`config.mk`:
```
export PLATFORM = asap7
export DESIGN_NAME = platform_collision
export DESIGN_NICKNAME = d
export VERILOG_FILES = /design/src/rtl/platform_collision.sv
export SDC_FILE = /design/constraint.sdc
export NUM_CORES = 1
export LEC_CHECK = 0
export BUFFER_PORTS_ARGS = -buffer_cell BUFx3_ASAP7_75t_R
export CAP_MARGIN = 20
export CORE_MARGIN = 0.5
export CORE_UTILIZATION = 25
export CORNER = TC
export CTS_CLUSTER_DIAMETER = 20
export DETAILED_ROUTE_END_ITERATION = 10
export GPL_ROUTABILITY_DRIVEN = 0
export PLACE_DENSITY = 0.51
export SYNTH_ARGS = -nofsm -noshare
export SYNTH_HDL_FRONTEND = slang
export SYNTH_SLANG_ARGS = --single-unit
```
`constraint.sdc`:
```
# times in ps, capacitances in fF
create_clock -name Clk -period 1016 [get_ports Clk]
set_input_delay 203.2 -clock Clk [delete_from_list [all_inputs] [get_ports Clk]]
set_output_delay 203.2 -clock Clk [all_outputs]
set_load 5 [all_outputs]
```
`src/rtl/platform_collision.sv`:
```
// -----------------------------------------------------------------------------
// platform_collision
//
// Frame-rate landing detector for the falling ball. Each rising edge of
// frame_clk snapshots the platform and ball inputs. The block then walks all
// NPLAT platforms, one per Clk cycle, and reports whether the ball has come
// down onto a platform top. The lowest-index hit wins.
//
// Optional feature: define PLATFORM_COLLISION_COUNT_EN to add the saturating
// land_count output.
//
// Ports
//   Clk, Reset        : system clock; synchronous active-high reset
//   frame_clk         : frame tick (level); its synchronised rising edge starts a scan
//   plat_x_flat/_y    : NPLAT packed 9-bit platform centres, platform k at [9k+8:9k]
//   plat_sizeX/Y      : shared platform half-width / half-height
//   BallX/BallY       : ball centre
//   Ball_size         : ball half-size
//   ball_falling      : ball Y velocity is downward
//   busy              : scan in progress (SCAN and DONE)
//   done              : one-cycle pulse, scan result valid
//   land              : a landing was found (valid with done, held afterwards)
//   hit_idx           : index of the landed platform (0 when no landing)
//   land_y            : ball centre Y resting exactly on that platform (0 when no landing)
//   overrun           : sticky, a frame edge arrived while busy
//   land_count        : saturating landing counter (macro builds only)
// -----------------------------------------------------------------------------
module platform_collision #(
    parameter int NPLAT    = 16,
    parameter int LAND_TOL = 6
) (
    input  logic                 Clk,
    input  logic                 Reset,
    input  logic                 frame_clk,
    input  logic [9*NPLAT-1:0]   plat_x_flat,
    input  logic [9*NPLAT-1:0]   plat_y_flat,
    input  logic [8:0]           plat_sizeX,
    input  logic [8:0]           plat_sizeY,
    input  logic [9:0]           BallX,
    input  logic [9:0]           BallY,
    input  logic [9:0]           Ball_size,
    input  logic                 ball_falling,
    output logic                 busy,
    output logic                 done,
    output logic                 land,
    output logic [3:0]           hit_idx,
    output logic [9:0]           land_y,
`ifdef PLATFORM_COLLISION_COUNT_EN
    output logic [15:0]          land_count,
`endif
    output logic                 overrun
);

    localparam int IDXW = $clog2(NPLAT);

    typedef enum logic [1:0] {
        S_IDLE,
        S_SCAN,
        S_DONE
    } state_t;

    // ---------------------------------------------------------------------
    // frame_clk synchroniser and rising-edge detect
    // ---------------------------------------------------------------------
    logic sync1_q, sync2_q, dly_q;
    logic frame_rise;

    always_ff @(posedge Clk) begin
        // NOTE: sequential state uses non-blocking assignments so every flop
        // samples the pre-edge value of its source.
        if (Reset) begin
            sync1_q <= 1'b0;
            sync2_q <= 1'b0;
            dly_q   <= 1'b0;
        end else begin
            sync1_q <= frame_clk;
            sync2_q <= sync1_q;
            dly_q   <= sync2_q;
        end
    end

    assign frame_rise = sync2_q & ~dly_q;

    // ---------------------------------------------------------------------
    // Input snapshot, loaded only when a scan starts
    // ---------------------------------------------------------------------
    logic       capture;
    logic [8:0] px_s_q [NPLAT];
    logic [8:0] py_s_q [NPLAT];
    logic [8:0] sx_s_q, sy_s_q;
    logic [9:0] bx_s_q, by_s_q, bs_s_q;
    logic       fall_s_q;

    // NOTE: the snapshot is a plain data store with no reset; it is always
    // written in the capture cycle before the scan ever reads it.
    always_ff @(posedge Clk) begin
        if (capture) begin
            for (int k = 0; k < NPLAT; k++) begin
                px_s_q[k] <= plat_x_flat[9*k +: 9];
                py_s_q[k] <= plat_y_flat[9*k +: 9];
            end
            sx_s_q   <= plat_sizeX;
            sy_s_q   <= plat_sizeY;
            bx_s_q   <= BallX;
            by_s_q   <= BallY;
            bs_s_q   <= Ball_size;
            fall_s_q <= ball_falling;
        end
    end

    // ---------------------------------------------------------------------
    // Hit test for the platform currently addressed by idx_q. All terms are
    // zero-extended to 11 bits and arranged so nothing is subtracted.
    // ---------------------------------------------------------------------
    logic [IDXW-1:0] idx_q, idx_d;
    logic [10:0] px, py, sx, sy, bx, by, bs;
    logic [10:0] plat_reach, ball_reach, ball_b, win_hi, rest_off;
    logic        hit;
    logic [9:0]  cur_land_y;

    always_comb begin
        px = {2'b00, px_s_q[idx_q]};
        py = {2'b00, py_s_q[idx_q]};
        sx = {2'b00, sx_s_q};
        sy = {2'b00, sy_s_q};
        bx = {1'b0, bx_s_q};
        by = {1'b0, by_s_q};
        bs = {1'b0, bs_s_q};

        plat_reach = px + sx + bs;
        ball_reach = bx + bs + sx;
        ball_b     = by + bs + sy;
        win_hi     = py + 11'(LAND_TOL);
        rest_off   = sy + bs;

        hit = fall_s_q
            && (plat_reach >= bx)
            && (ball_reach >= px)
            && (ball_b >= py)
            && (ball_b <= win_hi);

        // Clamp to the screen top when the platform sits too high to rest on.
        cur_land_y = (py < rest_off) ? 10'd0 : 10'(py - rest_off);
    end

    // ---------------------------------------------------------------------
    // Scan FSM
    // ---------------------------------------------------------------------
    state_t          state_q, state_d;
    logic            found_q, found_d;
    logic [IDXW-1:0] cand_idx_q, cand_idx_d;
    logic [9:0]      cand_y_q, cand_y_d;
    logic            land_q, land_d;
    logic [IDXW-1:0] hit_idx_q, hit_idx_d;
    logic [9:0]      land_y_q, land_y_d;
    logic            overrun_q, overrun_d;

    always_comb begin
        state_d    = state_q;
        idx_d      = idx_q;
        found_d    = found_q;
        cand_idx_d = cand_idx_q;
        cand_y_d   = cand_y_q;
        land_d     = land_q;
        hit_idx_d  = hit_idx_q;
        land_y_d   = land_y_q;
        overrun_d  = overrun_q;
        capture    = 1'b0;

        // NOTE: combinational blocks use blocking assignments, so found_d and
        // cand_*_d below already include this cycle's hit when read back.
        unique case (state_q)
            S_IDLE: begin
                if (frame_rise) begin
                    capture = 1'b1;
                    idx_d   = '0;
                    found_d = 1'b0;
                    state_d = S_SCAN;
                end
            end
            S_SCAN: begin
                if (frame_rise) overrun_d = 1'b1;
                // First hit sticks; later platforms cannot displace it.
                if (hit && !found_q) begin
                    found_d    = 1'b1;
                    cand_idx_d = idx_q;
                    cand_y_d   = cur_land_y;
                end
                if (idx_q == IDXW'(NPLAT - 1)) begin
                    state_d   = S_DONE;
                    land_d    = found_d;
                    hit_idx_d = found_d ? cand_idx_d : '0;
                    land_y_d  = found_d ? cand_y_d   : '0;
                end else begin
                    idx_d = idx_q + 1'b1;
                end
            end
            S_DONE: begin
                if (frame_rise) overrun_d = 1'b1;
                state_d = S_IDLE;
            end
            default: state_d = S_IDLE;
        endcase
    end

    always_ff @(posedge Clk) begin
        if (Reset) begin
            state_q    <= S_IDLE;
            idx_q      <= '0;
            found_q    <= 1'b0;
            cand_idx_q <= '0;
            cand_y_q   <= '0;
            land_q     <= 1'b0;
            hit_idx_q  <= '0;
            land_y_q   <= '0;
            overrun_q  <= 1'b0;
        end else begin
            state_q    <= state_d;
            idx_q      <= idx_d;
            found_q    <= found_d;
            cand_idx_q <= cand_idx_d;
            cand_y_q   <= cand_y_d;
            land_q     <= land_d;
            hit_idx_q  <= hit_idx_d;
            land_y_q   <= land_y_d;
            overrun_q  <= overrun_d;
        end
    end

    assign busy    = (state_q != S_IDLE);
    assign done    = (state_q == S_DONE);
    assign land    = land_q;
    assign hit_idx = 4'(hit_idx_q);
    assign land_y  = land_y_q;
    assign overrun = overrun_q;

`ifdef PLATFORM_COLLISION_COUNT_EN
    // ---------------------------------------------------------------------
    // Saturating landing counter, bumped once per DONE that reports a landing
    // ---------------------------------------------------------------------
    logic [15:0] land_count_q, land_count_d;

    always_comb begin
        land_count_d = land_count_q;
        if (state_q == S_DONE && land_q && land_count_q != 16'hFFFF)
            land_count_d = land_count_q + 16'd1;
    end

    always_ff @(posedge Clk) begin
        if (Reset) land_count_q <= '0;
        else       land_count_q <= land_count_d;
    end

    assign land_count = land_count_q;
`endif

endmodule

```
==> results.cfg, run 1 <==
[drt]
firstDrtPassIters = 4
drt_iter0_markers = 652
drt-total-wl_um = 8370
vias_per_cell = 7.18
via_count = 20600
drc = 0
antenna_left = 0
wl_per_cell_um = 2.92

[logic_synthesis]
yosys.area_share.simple_pct = 22.2
synth_adder_area_share_pct = 4.11
synth_compound_area_share_pct = 25.3
synthFlopType = DFFHQNx1
synth-async-reset-ratio_pct = 0
ys_ff_latch = 381
synth_cell_types = 47
synth-xor-area-share_pct = 3.36
synth_fp_nets = 2659
syn_inst = 2279
synth_comb_area_leader = compound AO/OA/AOI/OAI gates
synth_area_sq_um = 291
synth_top_cell_area_share_pct = 38.1
yosysTopAreaCell = DFFHQNx1
synth_area_per_cell_sq_um = 0.128
synth_area_leaders = DFFHQNx1, AO21x1, NOR2x1
ys_warn_count = 1
yosysSeqAreaShare_pct = 38.1

[min_path]
hp-class = reg -> reg

[global_routing]
grt_pass1_vias = 18800
grt_max_degree = 169
grt_pass1_wl_um = 11800
grt_use_total_pct = 7.96
grt_overflow = 0

[clock_network]
cts_buffers = 23
cts_resized = 0
clock_path_buffers = 3
clockRootBuffer = BUFx8
clkTransAtPathRegs_ps = 20
postCtsSetupBuffers = 0
cts.sinks = 381
cts_hold_buf = 0
cts_tree = built
clk_latency_ps = 100
h-tree-depth = 1

[timing]
fin_crit_sh_pct = 93.8
maxSlewViolCount = 0
fin_crit_ps = 953
fmaxAchievable_mhz = 1050
rsz0062_at_grt = false
clock_skew_ps = 13.1
relSlewSlack_pct = 5.71
hold_viol = 0
setup_viol = 0
fin_tns_setup_ps = 0
tightest_slew_ps = 302
hold_slack_ps = 49.4

[critical_path]
ff2ff_path_depth = 20
crit_path_end_kind = register
cpMaxStageDelayCell = FAx1
crit_end = cand_idx_q[0]
max_stage_delay_ps = 130
r2r_end = cand_idx_q[0]
worstPathArrival_ps = 1038
crit_fanout = 85
critical_path_class = reg -> reg
start_kind = register
required_ps = 1101
reg2reg_setup_slack_ps = 63
crit_path_cell_trace = BUFx10, BUFx24, AND2x2, AO21x1, AO22x1, AOI221x1, AO21x1, FAx1, OA211x2, AOI21x1, AND3x1, AO221x1, XNOR2x2, OR4x1, NAND3x1, MAJx2, OAI21x1, AOI21x1, NAND3x1, AO21x2

[placed_design]
postPlaceCellArea_sq_um = 322
io_buffer_count = 357
place.detailed.hpwl_um = 6420

[floorplanning]
initial_core_util_pct = 25.1
core_area_sq_um = 1160
rows = 126
ios = 358
die_h_um = 35.1
dieArea_sq_um = 1230
dieWidth_um = 35.1

[layout]
final_cell_mix = AO21x1, DFFHQNx1, NOR2x1, BUFx3, INVx1
seq_area_sq_um = 111
final_core_util_pct = 28.8
antenna_cells = 0
drive_gt1_share_pct = 32.3
multi_input_area_sq_um = 160
fin_area_sq_um = 333
fillers = 5407
nets = 2913
area_growth_pct = 14.4
final_common_cell = AO21x1

[power]
peakVddDrop_mv = 1.73
design_power_total_mw = 1.81
p_leak_nw = 281
power_density_nw_per_um2 = 5430

[job]
drv_cap = 0

[status]
status = finished clean
synth_stat cells (2+ instances only):
master / n
OA31x2: 2
OA222x2: 3
BUFx2: 124
OA33x2: 9
AO33x2: 2
AOI22x1: 20
NAND3x1: 3
AOI211x1: 5
NOR2x1: 372
AND4x1: 9
AOI221x1: 5
OR4x1: 15
AO21x2: 12
BUFx4f: 2
INVx1: 180
AOI21x1: 21
XOR2x2: 14
OR5x1: 2
FAx1: 40
AND5x1: 14
AO21x1: 436
AND2x2: 107
NAND2x1: 97
BUFx12f: 3
NOR3x1: 5
BUFx6f: 8
MAJx2: 29
OA21x2: 45
XNOR2x2: 47
OR2x2: 27
AO221x1: 13
AO211x2: 4
AO22x1: 18
OR3x1: 30
DFFHQNx1: 381
AO32x1: 8
OA211x2: 83
OA22x2: 6
AND3x1: 35
BUFx3: 14
OAI21x1: 23
worst max-delay path: cells and delay by family, from the launching register on:
family                   cells  cell delay, ps
adder cells (fa/ha/maj)      2             158
flip-flops                   1              76
buffers and inverters        2              64
XOR/XNOR                     1              40
AND/OR/NAND/NOR              5             195
AO/OA/AOI/OAI               10             341
final cells by class:
cell class                      count  share of cell area, %
Tap cell                          316                   2.76
Clock buffer                       32                   2.69
Sequential cell                   381                   33.4
Clock inverter                      9                  0.424
Multi-Input combinational cell   1567                   48.0
Timing Repair Buffer              380                   10.4
Inverter                          180                   2.38
metrics by stage:
| step | cells | setup slack [ps] |
|---|---|---|
| finish | 2865 | 63.1 |
| global route | 2865 | 44.6 |
| CTS | 2862 | 93.3 |
| detailed placement | 2821 | 104 |
| global placement | 2821 | 116 |
| floorplan | 2279 | 240 |
kinds of logic after synthesis:
kind of cell,count (synthesis)
AO/OA/AOI/OAI,717
flip-flops,381
XOR/XNOR,61
adder cells (fa/ha/maj),69
AND/OR/NAND/NOR,720
buffers and inverters,331
worst min path at each step:
stage          startpoint       to  slack [ps]  depth (start not counted)
2_1_floorplan     sync1_q  sync2_q          49                          1
3_3_place_gp      sync1_q  sync2_q          49                          1
3_5_place_dp      sync1_q  sync2_q          50                          1
4_1_cts           sync1_q  sync2_q          50                          1
5_1_grt           sync1_q  sync2_q          51                          1
6_report          sync1_q  sync2_q          49                          1
state kept, by name, summed over array words and instances (netlist names), 9 cells and up, named ones only:
signal	flops
bs_s_q	10
sx_s_q	9
bx_s_q	10
sy_s_q	9
py_s_q	144
cand_y_q	10
px_s_q	144
land_y	10
by_s_q	10
where the power goes:
| group | internal, mW | switching [mW] |
|---|---|---|
| logic | 0.422 | 0.379 |
| clock network | 0.192 | 0.172 |
| registers | 0.569 | 0.0744 |
| total | 1.18 | 0.626 |
per-layer routing:
metal	wire length [um]	vias to the layer above	track usage (%)	part of all wire, %
M1	-	8105	-	-
M2	3740	11300	20.0	45
M3	3770	928	15.1	45
M4	552	261	1.88	6.6
M5	318	2	1.82	3.8
M6	0	0	0	0
M7	0	-	0	0
(Power assumes the default switching activity.)
==> run 2: changes to the inputs <==
--- a/config.mk
+++ b/config.mk
@@ -8,12 +8,12 @@
 export BUFFER_PORTS_ARGS = -buffer_cell BUFx3_ASAP7_75t_R
 export CAP_MARGIN = 20
 export CORE_MARGIN = 0.5
-export CORE_UTILIZATION = 25
+export CORE_UTILIZATION = 58
 export CORNER = TC
 export CTS_CLUSTER_DIAMETER = 20
 export DETAILED_ROUTE_END_ITERATION = 10
 export GPL_ROUTABILITY_DRIVEN = 0
-export PLACE_DENSITY = 0.51
+export PLACE_DENSITY = 0.9
 export SYNTH_ARGS = -nofsm -noshare
 export SYNTH_HDL_FRONTEND = slang
 export SYNTH_SLANG_ARGS = --single-unit
==> run 2 against run 1 <==
  * The flow now finishes with violations (max-slew violations)
  * Cell count shrank 5.6%
  * Via count rose by 2.6%
  * Utilization is 37 points higher
  * Power decreased by 1.6%
==> results.cfg, run 2 (same netlist as run 1, synthesis figures left out) <==
[drt]
drt-total-wl_um = 6680
vias_per_cell = 7.81
antenna_left = 0
firstDrtPassIters = 5
drc = 0
via_count = 21100
wl_per_cell_um = 2.47
wl_m2_um = 2400
wl_m4_um = 783
dr_wl_m3_um = 3260
drt_iter0_markers = 683

[layout]
area_growth_pct = 12.1
final_common_cell = AO21x1
final_cell_mix = AO21x1, DFFHQNx1, NOR2x1
nets = 2906
antenna_cells = 0
drive_gt1_share_pct = 32.0
reg.largest.list = px_s_q: 144 flops, py_s_q: 144 flops

[clock_network]
cts_resized = 0
cts_buffers = 21
cts.sinks = 381
clk_latency_ps = 97
postCtsSetupBuffers = 0
cts_tree = built
clockRootBuffer = BUFx8
h-tree-depth = 1
clock_path_buffers = 3
clkTransAtPathRegs_ps = 20
cts_hold_buf = 0

[global_routing]
grt_overflow = 0
grt_pass1_wl_um = 10200
grt_pass1_vias = 19800
grt_max_degree = 160
grt_use_total_pct = 14.3

[critical_path]
crit_path_end_kind = register
required_ps = 1104
crit_fanout = 18
worstPathArrival_ps = 1021
critical_path_class = reg -> reg
start_kind = register

[placed_design]
io_buffer_count = 357
place_worst_setup_slack_ps = 104
place.detailed.hpwl_um = 5100

[floorplanning]
ios = 358
dieArea_sq_um = 548
dieWidth_um = 23.4
rows = 82
initial_core_util_pct = 58.8
die_h_um = 23.4
core_area_sq_um = 495

[timing]
fin_crit_sh_pct = 91.8
relSlewSlack_pct = -9.22
tightest_slew_ps = 350
fin_tns_setup_ps = 0
setup_slack_ps = 82.9
setup_viol = 0
clock_skew_ps = 11.0
fin_crit_ps = 933
rsz0062_at_grt = false
hold_slack_ps = 49.5
fmaxAchievable_mhz = 1070
maxSlewViolCount = 62
hold_viol = 0

[min_path]
hp-class = reg -> reg

[power]
peakVddDrop_mv = 2.10
p_leak_nw = 276
power_density_nw_per_um2 = 5450

[status]
violations = max-slew violations
status = complete, but fails checks

[job]
drv_cap = 0
-- run 2: cell type report --
cell class | instances | area (sq um)
fillers | 2382 | 169
multi-input cells | 1567 | 160
flip-flops and latches | 381 | 111
repair buffers | 375 | 33.2
clock buffers | 29 | 8.14
inverters | 180 | 7.89
well taps | 164 | 4.78
clock inverters | 9 | 1.41
-- run 2: final timing paths --
kind / from / to / slack, ps / cells past startpoint
setup / recovery: register / cand_y_q[7] / 83 / 19
hold / removal: sync1_q / sync2_q / 50 / 1
setup reg to reg: register / cand_y_q[7] / 83 / 19
hold reg to reg: sync1_q / sync2_q / 50 / 1
-- run 2: worst max-delay path, cell delays in order (launching register included) --
cell and delay (ps):
DFFHQNx1 81, BUFx3 49, AND2x2 58, OA211x2 56
AOI21x1 14, AND3x1 28, AO21x1 30, FAx1 137
OA211x2 70, AOI21x1 23, AND3x1 30, AO221x1 37
XNOR2x2 41, OR4x1 43, NAND3x1 18, MAJx2 28
OAI21x1 18, AOI21x1 55, NAND3x1 52, AO21x2 44
-- run 2: report_power, final --
group,switching (mW),internal [mW]
registers,0.0744,0.568
logic,0.379,0.418
clock network,0.164,0.175
total,0.617,1.16
-- run 2: layer usage --
metal  vias up  GRT usage, %
M7           -             0
M6           0             0
M5           2          2.96
M4         247          3.21
M3        1542          29.7
M2       11200          33.8
M1        8089             -
-- run 2: metrics by stage --
stage,power [mW],utilization [%],instance area (sq um),cells
after floorplan,1.34,-,291,2279
final,1.78,65.9,326,2705
after CTS,1.77,65.9,326,2705
after global placement,1.43,64.0,317,2667
after detailed placement,1.44,64.0,317,2667
after global routing,1.82,65.9,326,2705
==> run 3: changes to the inputs <==
--- a/config.mk
+++ b/config.mk
@@ -8,12 +8,13 @@
 export BUFFER_PORTS_ARGS = -buffer_cell BUFx3_ASAP7_75t_R
 export CAP_MARGIN = 20
 export CORE_MARGIN = 0.5
-export CORE_UTILIZATION = 58
+export CORE_UTILIZATION = 42
 export CORNER = TC
 export CTS_CLUSTER_DIAMETER = 20
 export DETAILED_ROUTE_END_ITERATION = 10
 export GPL_ROUTABILITY_DRIVEN = 0
-export PLACE_DENSITY = 0.9
+export PLACE_DENSITY = 0.71
+export RECOVER_POWER = 100
 export SYNTH_ARGS = -nofsm -noshare
 export SYNTH_HDL_FRONTEND = slang
 export SYNTH_SLANG_ARGS = --single-unit
==> run 3 against run 2 <==
  * The flow finishes with violations (max-capacitance violations, max-slew violations)
  * Critical path depth up 1
  * Clock power up 4%
  * Power up 0.68%
  * Via count decreased by 1.1%
  * Worst hold slack gained 1.3 ps
  * Cell count is 2.9% higher
  * Cell area up 0.63%
  * Count of clock-buffer cells in the layout increased by 3
  * Sequential share of layout area shrank 0.21 points
  * Non-clock buffer count decreased by 1
  * Largest cell class unchanged
==> results.cfg, run 3 (same netlist as run 1, synthesis figures left out) <==
[status]
status = complete, but fails checks
violations = max-capacitance violations, max-slew violations

[timing]
fmaxAchievable_mhz = 1030
setup_slack_ps = 48.9
relSlewSlack_pct = -177
clock_skew_ps = 13.3
hold_viol = 0
hold_slack_ps = 50.8
fin_crit_ps = 967
fin_crit_sh_pct = 95.2
rsz0062_at_grt = false
fin_tns_setup_ps = 0
tightest_slew_ps = 888
maxSlewViolCount = 548
setup_viol = 0

[clock_network]
h-tree-depth = 1
clkTransAtPathRegs_ps = 17
postCtsSetupBuffers = 0
cts_hold_buf = 0
cts_resized = 0
cts.sinks = 381
cts_buffers = 22
clock_path_buffers = 3
clockRootBuffer = BUFx8
cts_tree = built
clk_latency_ps = 98

[global_routing]
grt_max_degree = 180
grt_use_total_pct = 11.0
grt_pass1_vias = 19200
grt_pass1_wl_um = 10400
grt_overflow = 0

[drt]
drt-total-wl_um = 7020
drc = 0
wl_m2_um = 2780
wl_per_cell_um = 2.52
firstDrtPassIters = 4
drt_iter0_markers = 604
antenna_left = 0
vias_per_cell = 7.50
wl_m4_um = 724
dr_wl_m3_um = 3340
via_count = 20900

[min_path]
min_from = sync1_q
hold-path-endpoint = sync2_q
hp-class = reg -> reg
hold_depth = 1

[floorplanning]
die_h_um = 27.3
dieWidth_um = 27.3
rows = 97
core_area_sq_um = 687
ios = 358
initial_core_util_pct = 42.4
dieArea_sq_um = 747

[critical_path]
ff2ff_path_depth = 20
required_ps = 1102
cpMaxStageDelayCell = FAx1
crit_path_cell_trace = BUFx10, BUFx24, AND2x2, AO21x1, AO22x1, AOI221x1, AO21x1, FAx1, OA211x2, AOI21x1, AND3x1, AO221x1, XNOR2x2, OR4x1, NAND3x1, MAJx2, OAI21x1, AOI21x1, NAND3x1, AO21x2
path_delay_family = compound AO/OA/AOI/OAI gates
reg2reg_setup_slack_ps = 49
crit_fanout = 84
r2r_end = cand_y_q[7]
cp.depth = 20
max_stage_delay_ps = 135
crit_path_end_kind = register
worstPathArrival_ps = 1053
path_buf_inv = 2
critical_path_class = reg -> reg
start_kind = register

[placed_design]
place_worst_setup_slack_ps = 111
place.detailed.hpwl_um = 5340
postPlaceCellArea_sq_um = 319
io_buffer_count = 357

[layout]
final_common_cell = AO21x1
area_growth_pct = 12.8
fillers = 3426
nets = 2906
antenna_cells = 0
fin_area_sq_um = 328
drive_gt1_share_pct = 31.9
final_cell_mix = AO21x1, DFFHQNx1, NOR2x1
reg.largest.list = px_s_q: 144 flops, py_s_q: 144 flops

[power]
design_power_total_mw = 1.79
peakVddDrop_mv = 2.08
power_density_nw_per_um2 = 5450
p_leak_nw = 276

[job]
drv_cap = 3
==> run 3: cell count changes in the layout (fill, tap and decap cells not counted), sizes merged <==
cell | previous run | this run
BUF | 404 | 406
CKINVDC | 2 | 0
INV | 187 | 186
==> run 3: layout make-up <==
class,count,area (sq um),area share (%)
clock inverters,6,0.525,0.160
multi-input cells,1567,160,48.7
clock buffers,32,9.14,2.78
well taps,243,7.09,2.16
repair buffers,374,32.9,10.0
flip-flops and latches,381,111,33.8
inverters,180,7.89,2.40
==> run 3: worst max path at each step <==
stage / from / endpoint / slack (ps)
after floorplan: register / cand_y_q[1] / 240
after global placement: register / cand_y_q[9] / 125
after detailed placement: register / cand_y_q[9] / 111
after CTS: register / cand_y_q[7] / 108
after global routing: register / cand_y_q[9] / 32
final: register / cand_y_q[7] / 49
==> run 3: through the flow <==
| stage | util (%) | std cells |
|---|---|---|
| after floorplan | - | 2279 |
| after global placement | 46.4 | 2743 |
| after detailed placement | 46.4 | 2743 |
| after CTS | 47.8 | 2781 |
| after global routing | 47.8 | 2783 |
| final | 47.8 | 2783 |
==> run 3: power by group <==
group          internal [mW]  leakage, nW  switching [mW]  total (mW)
Sequential             0.569         87.1          0.0730       0.642
Clock                  0.193         14.9           0.159       0.353
Combinational          0.421          174           0.375       0.796
==> run 3: metal layers <==
layer	part of all wire, %	vias up	global-route usage [%]
M7	0	-	0
M6	0	0	0
M5	2.4	2	1.45
M4	10	237	2.68
M3	48	1338	21.9
M2	40	11200	27.8
M1	-	8088	-
